--- config.mk ---
export PLATFORM = ihp-sg13g2
export DESIGN_NAME = long_divider_top
export DESIGN_NICKNAME = d
export VERILOG_FILES = /design/src/rtl/long_divider_top.sv
export SDC_FILE = /design/constraint.sdc
export NUM_CORES = 1
export LEC_CHECK = 0
export ABC_CLOCK_PERIOD_IN_PS = 2360
export BUFFER_PORTS_ARGS = -buffer_cell sg13g2_buf_2
export CELL_PAD_IN_SITES_DETAIL_PLACEMENT = 1
export CELL_PAD_IN_SITES_GLOBAL_PLACEMENT = 2
export CORE_MARGIN = 22
export CORE_UTILIZATION = 34
export DETAILED_ROUTE_END_ITERATION = 8
export PLACE_DENSITY = 0.84
export SYNTH_ARGS = -nofsm -noshare
export SYNTH_HDL_FRONTEND = slang
export SYNTH_SLANG_ARGS = --single-unit
--- constraint.sdc ---
create_clock -name clk_i -period 2.36 [get_ports clk_i]
set_clock_uncertainty 0.15 [all_clocks]
set_input_delay 0.472 -clock clk_i [delete_from_list [all_inputs] [get_ports clk_i]]
set_output_delay 0.472 -clock clk_i [all_outputs]
set_load 0.1 [all_outputs]
--- src/rtl/long_divider_top.sv ---
`default_nettype none
// +--------------------------------------------------------------------------+
// | long_divider_top: iterative restoring divider, 2N/N -> 2N quotient,      |
// | N remainder. Optional err_o under LONG_DIVIDER_ERR_EN. Revision: 1.0     |
// +--------------------------------------------------------------------------+
module long_divider_top #(
  parameter int DATA_LENGTH    = 64,
  parameter int BITS_PER_CYCLE = 1
) (
  input  logic                     clk_i,
  input  logic                     rst_ni,
  input  logic                     start_i,
  output logic                     busy_o,
  output logic                     finish_o,
`ifdef LONG_DIVIDER_ERR_EN
  output logic                     err_o,
`endif
  input  logic [2*DATA_LENGTH-1:0] indata_n_i,
  input  logic [DATA_LENGTH-1:0]   indata_d_i,
  output logic [2*DATA_LENGTH-1:0] outdata_q_o,
  output logic [DATA_LENGTH-1:0]   outdata_r_o
);

  localparam int c_nw    = 2 * DATA_LENGTH;
  localparam int c_iters = c_nw / BITS_PER_CYCLE;
  localparam int c_cw    = $clog2(c_iters + 1);

  typedef enum logic [1:0] {
    S_IDLE    = 2'd0,
    S_COMPUTE = 2'd1,
    S_FINISH  = 2'd2
  } state_t;

  state_t                 r_state;
  state_t                 w_state_nxt;
  logic [DATA_LENGTH:0]   r_rem;
  logic [c_nw-1:0]        r_quo;
  logic [DATA_LENGTH-1:0] r_div;
  logic [c_cw-1:0]        r_cnt;
  logic [c_nw-1:0]        r_q_out;
  logic [DATA_LENGTH-1:0] r_r_out;
  logic [DATA_LENGTH:0]   w_rem_nxt;
  logic [c_nw-1:0]        w_quo_nxt;
  logic                   w_div_zero;
  logic                   w_last;

  assign w_div_zero  = (indata_d_i == '0);
  assign w_last      = (r_cnt == c_cw'(1));
  assign outdata_q_o = r_q_out;
  assign outdata_r_o = r_r_out;

  // One compute cycle: BITS_PER_CYCLE restoring steps chained MSB first.
  always_comb begin : p_steps
    logic [DATA_LENGTH:0]   w_rem_t;
    logic [c_nw-1:0]        w_quo_t;
    logic [DATA_LENGTH+1:0] w_shift;
    logic [DATA_LENGTH:0]   w_diff;
    logic                   w_ge;
    w_rem_t = r_rem;
    w_quo_t = r_quo;
    w_shift = '0;
    w_diff  = '0;
    w_ge    = 1'b0;
    for (int i = 0; i < BITS_PER_CYCLE; i++) begin
      w_shift = {w_rem_t, w_quo_t[c_nw-1]};
      w_ge    = (w_shift >= {2'b00, r_div});
      w_diff  = w_shift[DATA_LENGTH:0] - {1'b0, r_div};
      w_quo_t = {w_quo_t[c_nw-2:0], w_ge};
      w_rem_t = w_ge ? w_diff : w_shift[DATA_LENGTH:0];
    end
    w_rem_nxt = w_rem_t;
    w_quo_nxt = w_quo_t;
  end

  always_ff @(posedge clk_i) begin
    if (!rst_ni) begin
      r_state <= S_IDLE;
    end else begin
      r_state <= w_state_nxt;
    end
  end

  always_comb begin
    w_state_nxt = r_state;
    busy_o      = 1'b0;
    finish_o    = 1'b0;
    unique case (r_state)
      S_IDLE: begin
        if (start_i) begin
          w_state_nxt = w_div_zero ? S_FINISH : S_COMPUTE;
        end
      end
      S_COMPUTE: begin
        busy_o = 1'b1;
        if (w_last) begin
          w_state_nxt = S_FINISH;
        end
      end
      S_FINISH: begin
        finish_o    = 1'b1;
        w_state_nxt = S_IDLE;
      end
      default: w_state_nxt = S_IDLE;
    endcase
  end

  always_ff @(posedge clk_i) begin
    if (!rst_ni) begin
      r_rem   <= '0;
      r_quo   <= '0;
      r_div   <= '0;
      r_cnt   <= '0;
      r_q_out <= '0;
      r_r_out <= '0;
    end else begin
      unique case (r_state)
        S_IDLE: begin
          if (start_i) begin
            r_quo <= indata_n_i;
            r_div <= indata_d_i;
            r_rem <= '0;
            r_cnt <= c_cw'(c_iters);
            if (w_div_zero) begin
              r_q_out <= '1;
              r_r_out <= indata_n_i[DATA_LENGTH-1:0];
            end
          end
        end
        S_COMPUTE: begin
          r_quo <= w_quo_nxt;
          r_rem <= w_rem_nxt;
          r_cnt <= r_cnt - c_cw'(1);
          if (w_last) begin
            r_q_out <= w_quo_nxt;
            r_r_out <= w_rem_nxt[DATA_LENGTH-1:0];
          end
        end
        default: ;
      endcase
    end
  end

`ifdef LONG_DIVIDER_ERR_EN
  logic r_err;

  // Flag follows the divisor of the most recently accepted operation.
  always_ff @(posedge clk_i) begin
    if (!rst_ni) begin
      r_err <= 1'b0;
    end else if (r_state == S_IDLE && start_i) begin
      r_err <= w_div_zero;
    end
  end

  assign err_o = r_err;
`endif

endmodule
`default_nettype wire
==> impl_metrics.csv, run 1 <==
group,metric,value,unit
run_status,status,"finished, violations left",
run_status,violations,"fanout limit, setup timing",
global_routing,gr-usage-all-layers,10.8,%
drt,num_vias,27318,
cells_and_area,drive_gt1_share,19.8,%
timing,fmax,366,MHz
global_routing,grt_pass1_vias,29209,
global_routing,overflow,0,
synth,syn_inst,3383,
cells_and_area,nets,5151,
cells_and_area,final_common_cell,"buf_1",
clock_network,tritoncts,"done",
cells_and_area,syn_to_final_growth,35.8,%
worst_setup_path,endpoint_kind,"register",
timing,fin_crit,2.74,ns
worst_setup_path,crit_top_cell,"a221oi_1",
cells_and_area,final_util,46.5,%
clock_network,clk_pin_slew_worst_paths,0.03,ns
cells_and_area,final_cell_mix,"buf_1 (790), buf_2 (514), tiehi (459), dfrbpq_1 (442), nand2_1 (396)",
worst_setup_path,path_cells,"nand2b_2 -> a21o_1 -> a221oi_1 -> o21ai_1 -> a221oi_1 -> buf_2 -> a221oi_1 -> buf_2 -> o21ai_1 -> and2_2 -> buf_8 -> buf_1 -> nor3_1 -> nor3_1 -> nand3_1 -> xnor2_1 -> nand2_2 -> a21oi_2",
clock_network,numCtsBuffers,75,
timing,rsz0062_at_grt,"yes",
worst_setup_path,cp_slowest_cell,"and2_2",
die,start_util,34.2,%
global_routing,grt_max_degree,17,
synth,syn_avg_cell_area,14.5,µm²
cells_and_area,fillers,10378,
die,fp.dieW,424,µm
pwr,cellLeakagePower,4700,nW
pwr,internal_power,26.8,mW
timing,slew_headroom,84.5,%
cells_and_area,regArea,0.0225,mm²
pwr,p_switching,13.7,mW
min_path,hold_class,"reg2reg",
synth,yosysSeqAreaShare,45.7,%
synth,yosys_register_bits,459,
drt,drc_errors,0,
pwr,p_per_area,607,mW/mm²
drt,totalWireLength,154000,µm
synth,synthesis.area,0.0492,mm²
synth,synthFlopType,"dfrbpq_1",
drt,antenna_left,0,
worst_setup_path,cp.required,2.42,ns
worst_setup_path,crit_type,"reg2reg",
placement,port_buffers,388,
die,ios,389,
global_routing,grt_pass1_wl,222000,µm
pwr,power.share.clock,18.9,%
worst_setup_path,crit_family,"compound AO/OA/AOI/OAI gates",
worst_setup_path,cp_slowest_stage_delay,0.19,ns
die,die_area,0.180,mm²
placement,pre_cts_slack,-0.512,ns
synth,yosysWarnings,1,
placement,gp_congestion,0.526,
drt,viasPerCell,5.51,
timing,fin_hold_ws,0.154,ns
die,num_tap_cells,0,
timing,drv_fanout,1,
placement,dp.cells,4801,
timing,setup_viol,129,
die,rows,100,
die,coreArea,0.144,mm²
timing,final-hold-violation-count,0,
worst_setup_path,start_kind,"register",
cells_and_area,multiInputGateArea,0.0238,mm²
timing,worst_pin_slew,0.389,ns
worst_setup_path,worst_ep_arrival_time,2.79,ns
pwr,power.total,40.5,mW
clock_network,cts_buffer_depth,3,
drt,drt-pass1-iter-count,5,
clock_network,cts_root_buffer,"buf_16",
timing,worst_slack,-0.376,ns
cells_and_area,layout.cells.non_filler,4961,
cells_and_area,antenna_cells,0,
drt,route.detailed.wl_per_inst,31.0,µm
die,die_y,424,µm
clock_network,htreeDepth,4,
worst_setup_path,cp_max_fo,7,
pwr,swShare,33.9,%
synth,synth_cell_types,42,
global_routing,grt_antenna_before_repair,0,
timing,period_share,116,%
pwr,comb_power_share,50.3,%
clock_network,cts_sinks,459,
placement,hpwlAfterDp,126000,µm
timing,finalMaxSlewViolations,0,
drt,drt_iter0_markers,1184,
clock_network,clock_latency,0.34,ns
pwr,power_frac_seq,30.8,%
worst_setup_path,path_buf_inv,4,
pwr,ir_drop,21.1,mV
run,drv_cap,0,
==> worst register-to-register path, stage by stage, from the launching register on <==
cell      delay (ns)
dfrbpq_2        0.18
nand2b_2        0.11
a21o_1          0.14
a221oi_1        0.16
o21ai_1         0.12
a221oi_1        0.17
buf_2           0.13
a221oi_1        0.13
buf_2           0.13
o21ai_1         0.15
and2_2          0.19
buf_8           0.10
buf_1           0.09
nor3_1          0.06
nor3_1          0.12
nand3_1         0.13
xnor2_1         0.16
nand2_2         0.11
a21oi_2         0.08
==> power by group through the flow <==
stage	sequential [mW]	clock (mW)	combinational [mW]
after CTS	12.5	7.71	17.4
after floorplan	13.5	0	9.55
final	12.5	7.68	20.4
after global placement	12.5	0	15.1
after global routing	12.6	8.02	21.8
after detailed placement	12.5	0	15.3
==> metal layers <==
layer	wire [µm]	track usage (%)
Metal2	79600	25.4
Metal3	71300	18.3
Metal4	2440	0.0491
Metal5	156	0.0303
==> cell usage after synthesis (13+ instances only) <==
master / count / area [µm²]
and3_1: 13 / 165
a21oi_2: 17 / 247
nand3_1: 44 / 399
nand4_1: 25 / 272
nand2b_1: 147 / 1330
a21o_1: 35 / 445
inv_1: 67 / 365
buf_4: 38 / 552
buf_2: 57 / 517
and2_1: 48 / 435
xnor2_1: 105 / 1520
or2_1: 14 / 127
nor2b_1: 66 / 599
nor3_1: 296 / 2690
xor2_1: 33 / 479
dfrbpq_1: 459 / 22500
o21ai_1: 202 / 1830
a221oi_1: 37 / 537
nor2_2: 19 / 207
buf_8: 15 / 354
nand2_1: 421 / 3060
a21oi_1: 492 / 4460
nor4_1: 34 / 370
nor2_1: 366 / 2660
buf_1: 255 / 1850
==> registers in the layout (all words and copies together) (netlist names) <==
| register | cells |
|---|---|
| outdata_r_o | 64 |
| r_div | 64 |
| r_cnt | 8 |
| r_rem | 65 |
| r_state | 2 |
| outdata_q_o | 128 |
| r_quo | 128 |
==> metrics by stage <==
step | area, µm² | TNS (ns)
after CTS | 65500 | -24.95
after floorplan | 52600 | -0.636
after global placement | 60600 | -67.40
after global routing | 66800 | -53.35
final | 66800 | -29.95
after detailed placement | 60600 | -85.85
==> timing repair <==
| item | CTS | global route |
|---|---|---|
| pin swaps | 114 | 147 |
| setup endpoints to repair | 139 | 216 |
| hold buffers | 0 | 0 |
| setup buffers | 40 | 56 |
| resized for setup | 162 | 146 |
==> worst paths after layout <==
| check | start | end | slack [ns] | cells past startpoint |
|---|---|---|---|---|
| max | r_rem[0] | outdata_r_o[61] | -0.38 | 18 |
| min | outdata_r_o[18] | outdata_r_o[18] | 0.15 | 2 |
| max reg2reg | r_rem[0] | outdata_r_o[61] | -0.38 | 18 |
| min reg2reg | outdata_r_o[18] | outdata_r_o[18] | 0.15 | 2 |
==> cells by family (layout without fill, tap and decap cells) <==
| family | Yosys count | in the layout | synth area share (%) |
|---|---|---|---|
| simple gates | 1552 | 1552 | 26.7 |
| compound gates | 790 | 790 | 15.5 |
| flops | 459 | 459 | 45.7 |
| buf+inv | 438 | 1558 | 7.87 |
| xor+xnor | 138 | 138 | 4.07 |
| mux | 5 | 5 | 0.184 |
| other cells | 1 | 459 | 0.0148 |
==> area by class of cell <==
type	count	area share [%]
tie cells	459	4.99
clock buffers	82	5.57
repair buffers	1408	19.5
inverters	68	0.560
flip-flops and latches	459	33.7
multi-input cells	2485	35.6
Note: power is estimated with default switching activity, not from simulation.
==> run 2: changes to the inputs <==
==> config.mk (replaced) <==
export PLATFORM = ihp-sg13g2
export DESIGN_NAME = long_divider_top
export DESIGN_NICKNAME = d
export VERILOG_FILES = /design/src/rtl/long_divider_top.sv
export SDC_FILE = /design/constraint.sdc
export NUM_CORES = 1
export LEC_CHECK = 0
export ABC_CLOCK_PERIOD_IN_PS = 2750
export BUFFER_PORTS_ARGS = -buffer_cell sg13g2_buf_2
export CELL_PAD_IN_SITES_DETAIL_PLACEMENT = 1
export CELL_PAD_IN_SITES_GLOBAL_PLACEMENT = 2
export CORE_MARGIN = 22
export CORE_UTILIZATION = 38
export DETAILED_ROUTE_END_ITERATION = 8
export PLACE_DENSITY = 0.89
export SYNTH_ARGS = -nofsm -noshare
export SYNTH_HDL_FRONTEND = slang
export SYNTH_SLANG_ARGS = --single-unit
==> constraint.sdc (replaced) <==
create_clock -name clk_i -period 2.75 [get_ports clk_i]
set_clock_uncertainty 0.15 [all_clocks]
set_input_delay 0.55 -clock clk_i [delete_from_list [all_inputs] [get_ports clk_i]]
set_output_delay 0.55 -clock clk_i [all_outputs]
set_load 0.1 [all_outputs]
==> run 2 against run 1 <==
Compared with the run above: total power shrank 24%; non-clock buffer count decreased by 420; the run ends with fanout limit unresolved; sequential share of layout area increased by 2.6 points; largest power group unchanged; critical endpoint is now outdata_r_o[41]; clock-buffer cell count is the same; hold slack lost 0.018 ns; critical path depth is 1 lower; register-to-register slack better by 0.46 ns.
==> impl_metrics.csv, run 2 (synthesis gave the netlist of run 1 again) <==
group,metric,value,unit
run_status,status,"finished, violations left",
run_status,violations,"fanout limit",
pwr,swShare,34.5,%
placement,hpwlAfterDp,121000,µm
placement,port_buffers,388,
worst_setup_path,cp.required,2.81,ns
worst_setup_path,rr_worst_depth,17,
global_routing,grt_antenna_before_repair,0,
global_routing,grt_pass1_wl,215000,µm
worst_setup_path,start_kind,"register",
pwr,p_switching,10.6,mW
pwr,ir_drop,24.0,mV
global_routing,gr-usage-all-layers,11.4,%
drt,totalWireLength,146000,µm
pwr,internal_power,20.2,mW
min_path,hold_depth,2,
cells_and_area,final_common_cell,"a21oi_1",
worst_setup_path,worst_ep_arrival_time,2.73,ns
timing,fin_crit,2.67,ns
worst_setup_path,cp_slowest_cell,"a221oi_1",
clock_network,cts_sinks,459,
worst_setup_path,path_cells,"nand2b_2 -> buf_1 -> a21oi_1 -> o21ai_1 -> buf_4 -> a221oi_1 -> and2_1 -> o21ai_1 -> buf_8 -> a221oi_1 -> nor3_2 -> a221oi_1 -> xnor2_1 -> o21ai_1 -> buf_2 -> a21oi_2 -> nor2_2",
die,ios,389,
worst_setup_path,crit_type,"reg2reg",
pwr,power_frac_seq,35.0,%
die,fp.dieW,404,µm
min_path,whs_endpoint,"outdata_r_o[56]",
global_routing,grt_util_metal3,19.9,%
min_path,hold_class,"reg2reg",
timing,rsz0062_at_grt,"yes",
cells_and_area,fillers,9126,
pwr,comb_power_share,43.7,%
drt,drc_errors,0,
drt,antenna_left,0,
placement,dp.cells,4415,
clock_network,cts_buffer_depth,3,
drt,viasPerCell,5.74,
cells_and_area,syn_to_final_growth,26.3,%
die,die_y,404,µm
clock_network,clock_latency,0.34,ns
timing,final-hold-violation-count,0,
global_routing,grt.busiest_layer,"Metal2",
min_path,worstHoldStart,"outdata_r_o[56]",
pwr,cellLeakagePower,3990,nW
pwr,p_per_area,496,mW/mm²
clock_network,cts_hold_buf,0,
clock_network,tritoncts,"done",
cells_and_area,drive_gt1_share,16.2,%
timing,setup_viol,0,
drt,drt_iter0_markers,1145,
worst_setup_path,r2r_start,"r_rem[0]",
pwr,power.total,30.8,mW
timing,fin_hold_ws,0.136,ns
cells_and_area,multiInputGateArea,0.0230,mm²
drt,num_vias,26085,
cells_and_area,nets,4731,
worst_setup_path,cp_max_fo,7,
timing,setup_tns,0,ns
run,drv_cap,0,
clock_network,cts_root_buffer,"buf_16",
die,start_util,38.5,%
clock_network,htreeDepth,4,
die,coreArea,0.128,mm²
placement,gp_congestion,0.583,
timing,finalMaxSlewViolations,0,
cells_and_area,regArea,0.0225,mm²
worst_setup_path,r2r_slack,0.08,ns
worst_setup_path,cp_slowest_stage_delay,0.30,ns
cells_and_area,final_cell_mix,"a21oi_1 (483), buf_1 (465), tiehi (459), buf_2 (446), dfrbpq_1 (435)",
drt,route.detailed.wl_per_inst,32.3,µm
clock_network,clk_pin_slew_worst_paths,0.02,ns
global_routing,overflow,0,
timing,worst_pin_slew,0.414,ns
cells_and_area,layout.cells.non_filler,4541,
worst_setup_path,path_buf_inv,4,
timing,slew_headroom,83.5,%
global_routing,grt_max_degree,17,
timing,drv_fanout,1,
clock_network,numCtsBuffers,75,
die,num_tap_cells,0,
drt,drt-pass1-iter-count,5,
cells_and_area,antenna_cells,0,
worst_setup_path,endpoint_kind,"register",
die,rows,94,
cells_and_area,final_util,48.6,%
die,die_area,0.163,mm²
global_routing,grt_pass1_vias,27901,
global_routing,grt.metal2_usage,26.3,%
timing,period_share,97.0,%
worst_setup_path,reg2reg_to,"outdata_r_o[41]",
pwr,power.share.clock,21.3,%
worst_setup_path,crit_family,"compound AO/OA/AOI/OAI gates",
timing,fmax,375,MHz
global_routing,use_metal4,0.123,%
## run 2: cell types whose count changed in the layout (fill, tap and decap cells not counted), sizes merged
cell and change:
buf -420
## run 2: worst max-delay path by stage
stage / start / to / depth (start not counted)
after global routing: r_rem[0] / outdata_r_o[41] / 19
after detailed placement: r_rem[20] / outdata_r_o[22] / 19
after CTS: r_div[15] / r_rem[48] / 17
after global placement: indata_d_i[9] / outdata_r_o[4] / 14
after floorplan: r_div[16] / outdata_r_o[45] / 19
final: r_rem[0] / outdata_r_o[41] / 17
## run 2: power by group through the flow
stage / logic (mW) / clock network [mW] / registers, mW
3_5_place_dp: 12.1 / 0 / 10.8
3_3_place_gp: 11.9 / 0 / 10.8
6_report: 13.5 / 6.55 / 10.8
2_1_floorplan: 8.12 / 0 / 11.6
4_1_cts: 12.7 / 6.58 / 10.8
5_1_grt: 14.5 / 6.84 / 10.9
## run 2: metal layers
layer   wire, µm  share of wire, %  up-vias
Metal1         -                 -    13555
Metal2     73900                50    12141
Metal3     70100                48      381
Metal5        25             0.017        -
Metal4      2420               1.7        8
## run 2: final cells by class
class	count	area share, %
inverter	68	0.605
multi-input combinational	2485	37.1
tie	459	5.36
timing repair buffer	988	14.7
clock buffer	82	5.99
sequential	459	36.3
## run 2: per-stage QoR
step                cell area (µm²)  worst slack [ns]
floorplan                     52500             0.264
global placement              57500            -0.138
detailed placement            57600            -0.352
CTS                           61500          -0.00532
global route                  62100            -0.116
finish                        62100            0.0814
## run 2: timing repair
item / in CTS / in global routing
resized for setup: 35 / 50
cloned: 0 / 0
setup buffers: 10 / 39
pin swaps: 19 / 73
endpoints found under the setup margin: 74 / 138
## run 2: tightest hold or removal path: cells and delay by family (launching register included)
| kind | cells | cell delay, ns |
|---|---|---|
| and+or+nand+nor | 1 | 0.04 |
| DFF | 1 | 0.17 |
| AOI/OAI and AO/OA | 1 | 0.04 |
==> run 3: changes to the inputs <==
--- a/config.mk
+++ b/config.mk
@@ -6,12 +6,12 @@
 export NUM_CORES = 1
 export LEC_CHECK = 0
 export ABC_CLOCK_PERIOD_IN_PS = 2750
-export BUFFER_PORTS_ARGS = -buffer_cell sg13g2_buf_2
 export CELL_PAD_IN_SITES_DETAIL_PLACEMENT = 1
 export CELL_PAD_IN_SITES_GLOBAL_PLACEMENT = 2
 export CORE_MARGIN = 22
-export CORE_UTILIZATION = 38
+export CORE_UTILIZATION = 41
 export DETAILED_ROUTE_END_ITERATION = 8
+export DONT_BUFFER_PORTS = 1
 export PLACE_DENSITY = 0.89
 export SYNTH_ARGS = -nofsm -noshare
 export SYNTH_HDL_FRONTEND = slang
==> run 3 against run 2 <==
Compared with the run above: the run still ends with fanout limit unresolved; register-to-register slack worse by 0.04 ns; maximum frequency down 1.5%; via count down 5.5%; die area down 6.5%; sequential share of layout area up 2.1 points; utilization up 0.68 points; final cell count down 8.2%; first-iteration DRC count down 0.61%; global-route usage up 0.18 points; setup slack worse by 0.041 ns; critical path type unchanged; largest cell class unchanged; largest power group unchanged.
==> impl_metrics.csv, run 3 (synthesis gave the netlist of run 1 again) <==
group,metric,value,unit
pwr,power.total,31.2,mW
cells_and_area,drive_gt1_share,9.05,%
worst_setup_path,r2r_slack,0.04,ns
drt,drt-pass1-iter-count,5,
global_routing,grt_max_degree,78,
timing,fin_hold_ws,0.166,ns
die,ios,389,
drt,viasPerCell,5.92,
worst_setup_path,worst_ep_arrival_time,2.77,ns
cells_and_area,nets,4358,
timing,worst_pin_slew,0.564,ns
die,fp.dieW,390,µm
drt,totalWireLength,139000,µm
worst_setup_path,endpoint_kind,"register",
timing,final-hold-violation-count,0,
worst_setup_path,cp-startpoint,"r_div[14]",
drt,num_vias,24658,
clock_network,htreeDepth,4,
worst_setup_path,cp.required,2.81,ns
global_routing,grt_pass1_wl,202000,µm
clock_network,cts_buffer_depth,3,
timing,drv_fanout,1,
placement,port_buffers,0,
clock_network,numCtsBuffers,75,
timing,period_share,98.5,%
die,num_tap_cells,0,
cells_and_area,final_common_cell,"buf_1",
clock_network,cts_sinks,459,
cells_and_area,stdcell_area,0.0587,mm²
timing,rsz0062_at_grt,"yes",
cells_and_area,final_cell_mix,"buf_1 (482), tiehi (459), a21oi_1 (452), dfrbpq_1 (444), nand2_1 (411)",
drt,maxUsedRoutingLayer,"Metal5",
worst_setup_path,rr_worst_depth,17,
die,die_y,390,µm
placement,place_area,0.0539,mm²
drt,drt_iter0_markers,1138,
worst_setup_path,cp_max_fo,7,
global_routing,grt_pass1_vias,26088,
placement,gp_congestion,0.597,
global_routing,gr-usage-all-layers,11.6,%
cells_and_area,fillers,8418,
die,coreArea,0.119,mm²
timing,worst_slack,0.0402,ns
cells_and_area,syn_to_final_growth,19.3,%
timing,finalMaxSlewViolations,0,
cells_and_area,regArea,0.0225,mm²
timing,setup_viol,0,
timing,setup_tns,0,ns
die,die_area,0.152,mm²
worst_setup_path,endpoint,"outdata_r_o[32]",
cells_and_area,antenna_cells,0,
drt,antenna_left,0,
drt,drc_errors,0,
drt,route.detailed.wl_per_inst,33.4,µm
worst_setup_path,reg2reg_to,"outdata_r_o[32]",
worst_setup_path,crit_type,"reg2reg",
clock_network,cts_hold_buf,0,
run,drv_cap,0,
die,start_util,41.3,%
timing,fmax,369,MHz
worst_setup_path,start_kind,"register",
timing,fin_crit,2.71,ns
clock_network,cts_root_buffer,"buf_16",
die,rows,91,
clock_network,tritoncts,"done",
worst_setup_path,r2r_start,"r_div[14]",
clock_network,clock_latency,0.34,ns
run_status,violations,"fanout limit",
cells_and_area,multiInputGateArea,0.0232,mm²
pwr,cellLeakagePower,3660,nW
drt,wl_metal4,2600,µm
drt,wl_metal2,68400,µm
pwr,ir_drop,34.6,mV
global_routing,overflow,0,
global_routing,grt_antenna_before_repair,0,
min_path,hold_class,"reg2reg",
placement,hpwlAfterDp,115000,µm
drt,wl_metal3,68300,µm
clock_network,clk_pin_slew_worst_paths,0.03,ns
timing,slew_headroom,77.5,%
pwr,p_per_area,531,mW/mm²
run_status,status,"finished, violations left",
placement,pre_cts_slack,-0.172,ns
-- run 3: layout make-up --
type                    count  share of cell area [%]
repair buffers            615                    9.47
inverters                  68                   0.634
tie cells                 459                    5.68
multi-input cells        2485                    39.5
clock buffers              82                    6.34
flip-flops and latches    459                    38.4
-- run 3: metal layers --
metal	vias up	global-route usage [%]
Metal5	-	0
Metal2	11479	25.8
Metal3	365	20.8
Metal4	6	0.231
Metal1	12808	-
-- run 3: report_power, final --
part | total (mW) | switching [mW] | internal, mW
Sequential | 11.9 | 1.73 | 10.2
Combinational | 12.7 | 6.74 | 5.93
Clock | 6.55 | 2.22 | 4.33
Total | 31.2 | 10.7 | 20.5
-- run 3: repair_timing --
action,in CTS,in global routing
pin swaps,1,102
endpoints found under the setup margin,1,96
cloned,0,0
gates resized for setup,0,118
setup buffers,1,51
-- run 3: worst min path at each step --
stage | start | end | slack, ns | cells after the start
6_report | r_rem[63] | r_rem[63] | 0.17 | 2
4_1_cts | indata_n_i[37] | r_quo[37] | 0.06 | 2
3_5_place_dp | r_rem[63] | r_rem[63] | 0.16 | 2
5_1_grt | indata_n_i[40] | r_quo[40] | 0.06 | 2
3_3_place_gp | r_rem[18] | r_rem[18] | 0.15 | 2
2_1_floorplan | r_rem[63] | r_rem[63] | 0.13 | 2
-- run 3: through the flow --
step | cells | utilization (%)
5_1_grt | 4168 | 49.3
3_3_place_gp | 4036 | 45.3
2_1_floorplan | 3841 | -
4_1_cts | 4119 | 48.4
3_5_place_dp | 4036 | 45.3
6_report | 4168 | 49.3
-- run 3: worst max-delay path: stages (launching register included) --
cell and delay [ns]:
dfrbpq_2 0.19, nand2b_1 0.09, a221oi_1 0.21, o21ai_1 0.13
a221oi_1 0.25, o21ai_1 0.14, a221oi_1 0.22, buf_8 0.14
o21ai_1 0.11, and2_2 0.14, buf_8 0.10, buf_16 0.08
buf_4 0.08, nor2_2 0.05, xnor2_1 0.16, o21ai_1 0.18
nand2_1 0.08, a21oi_1 0.07
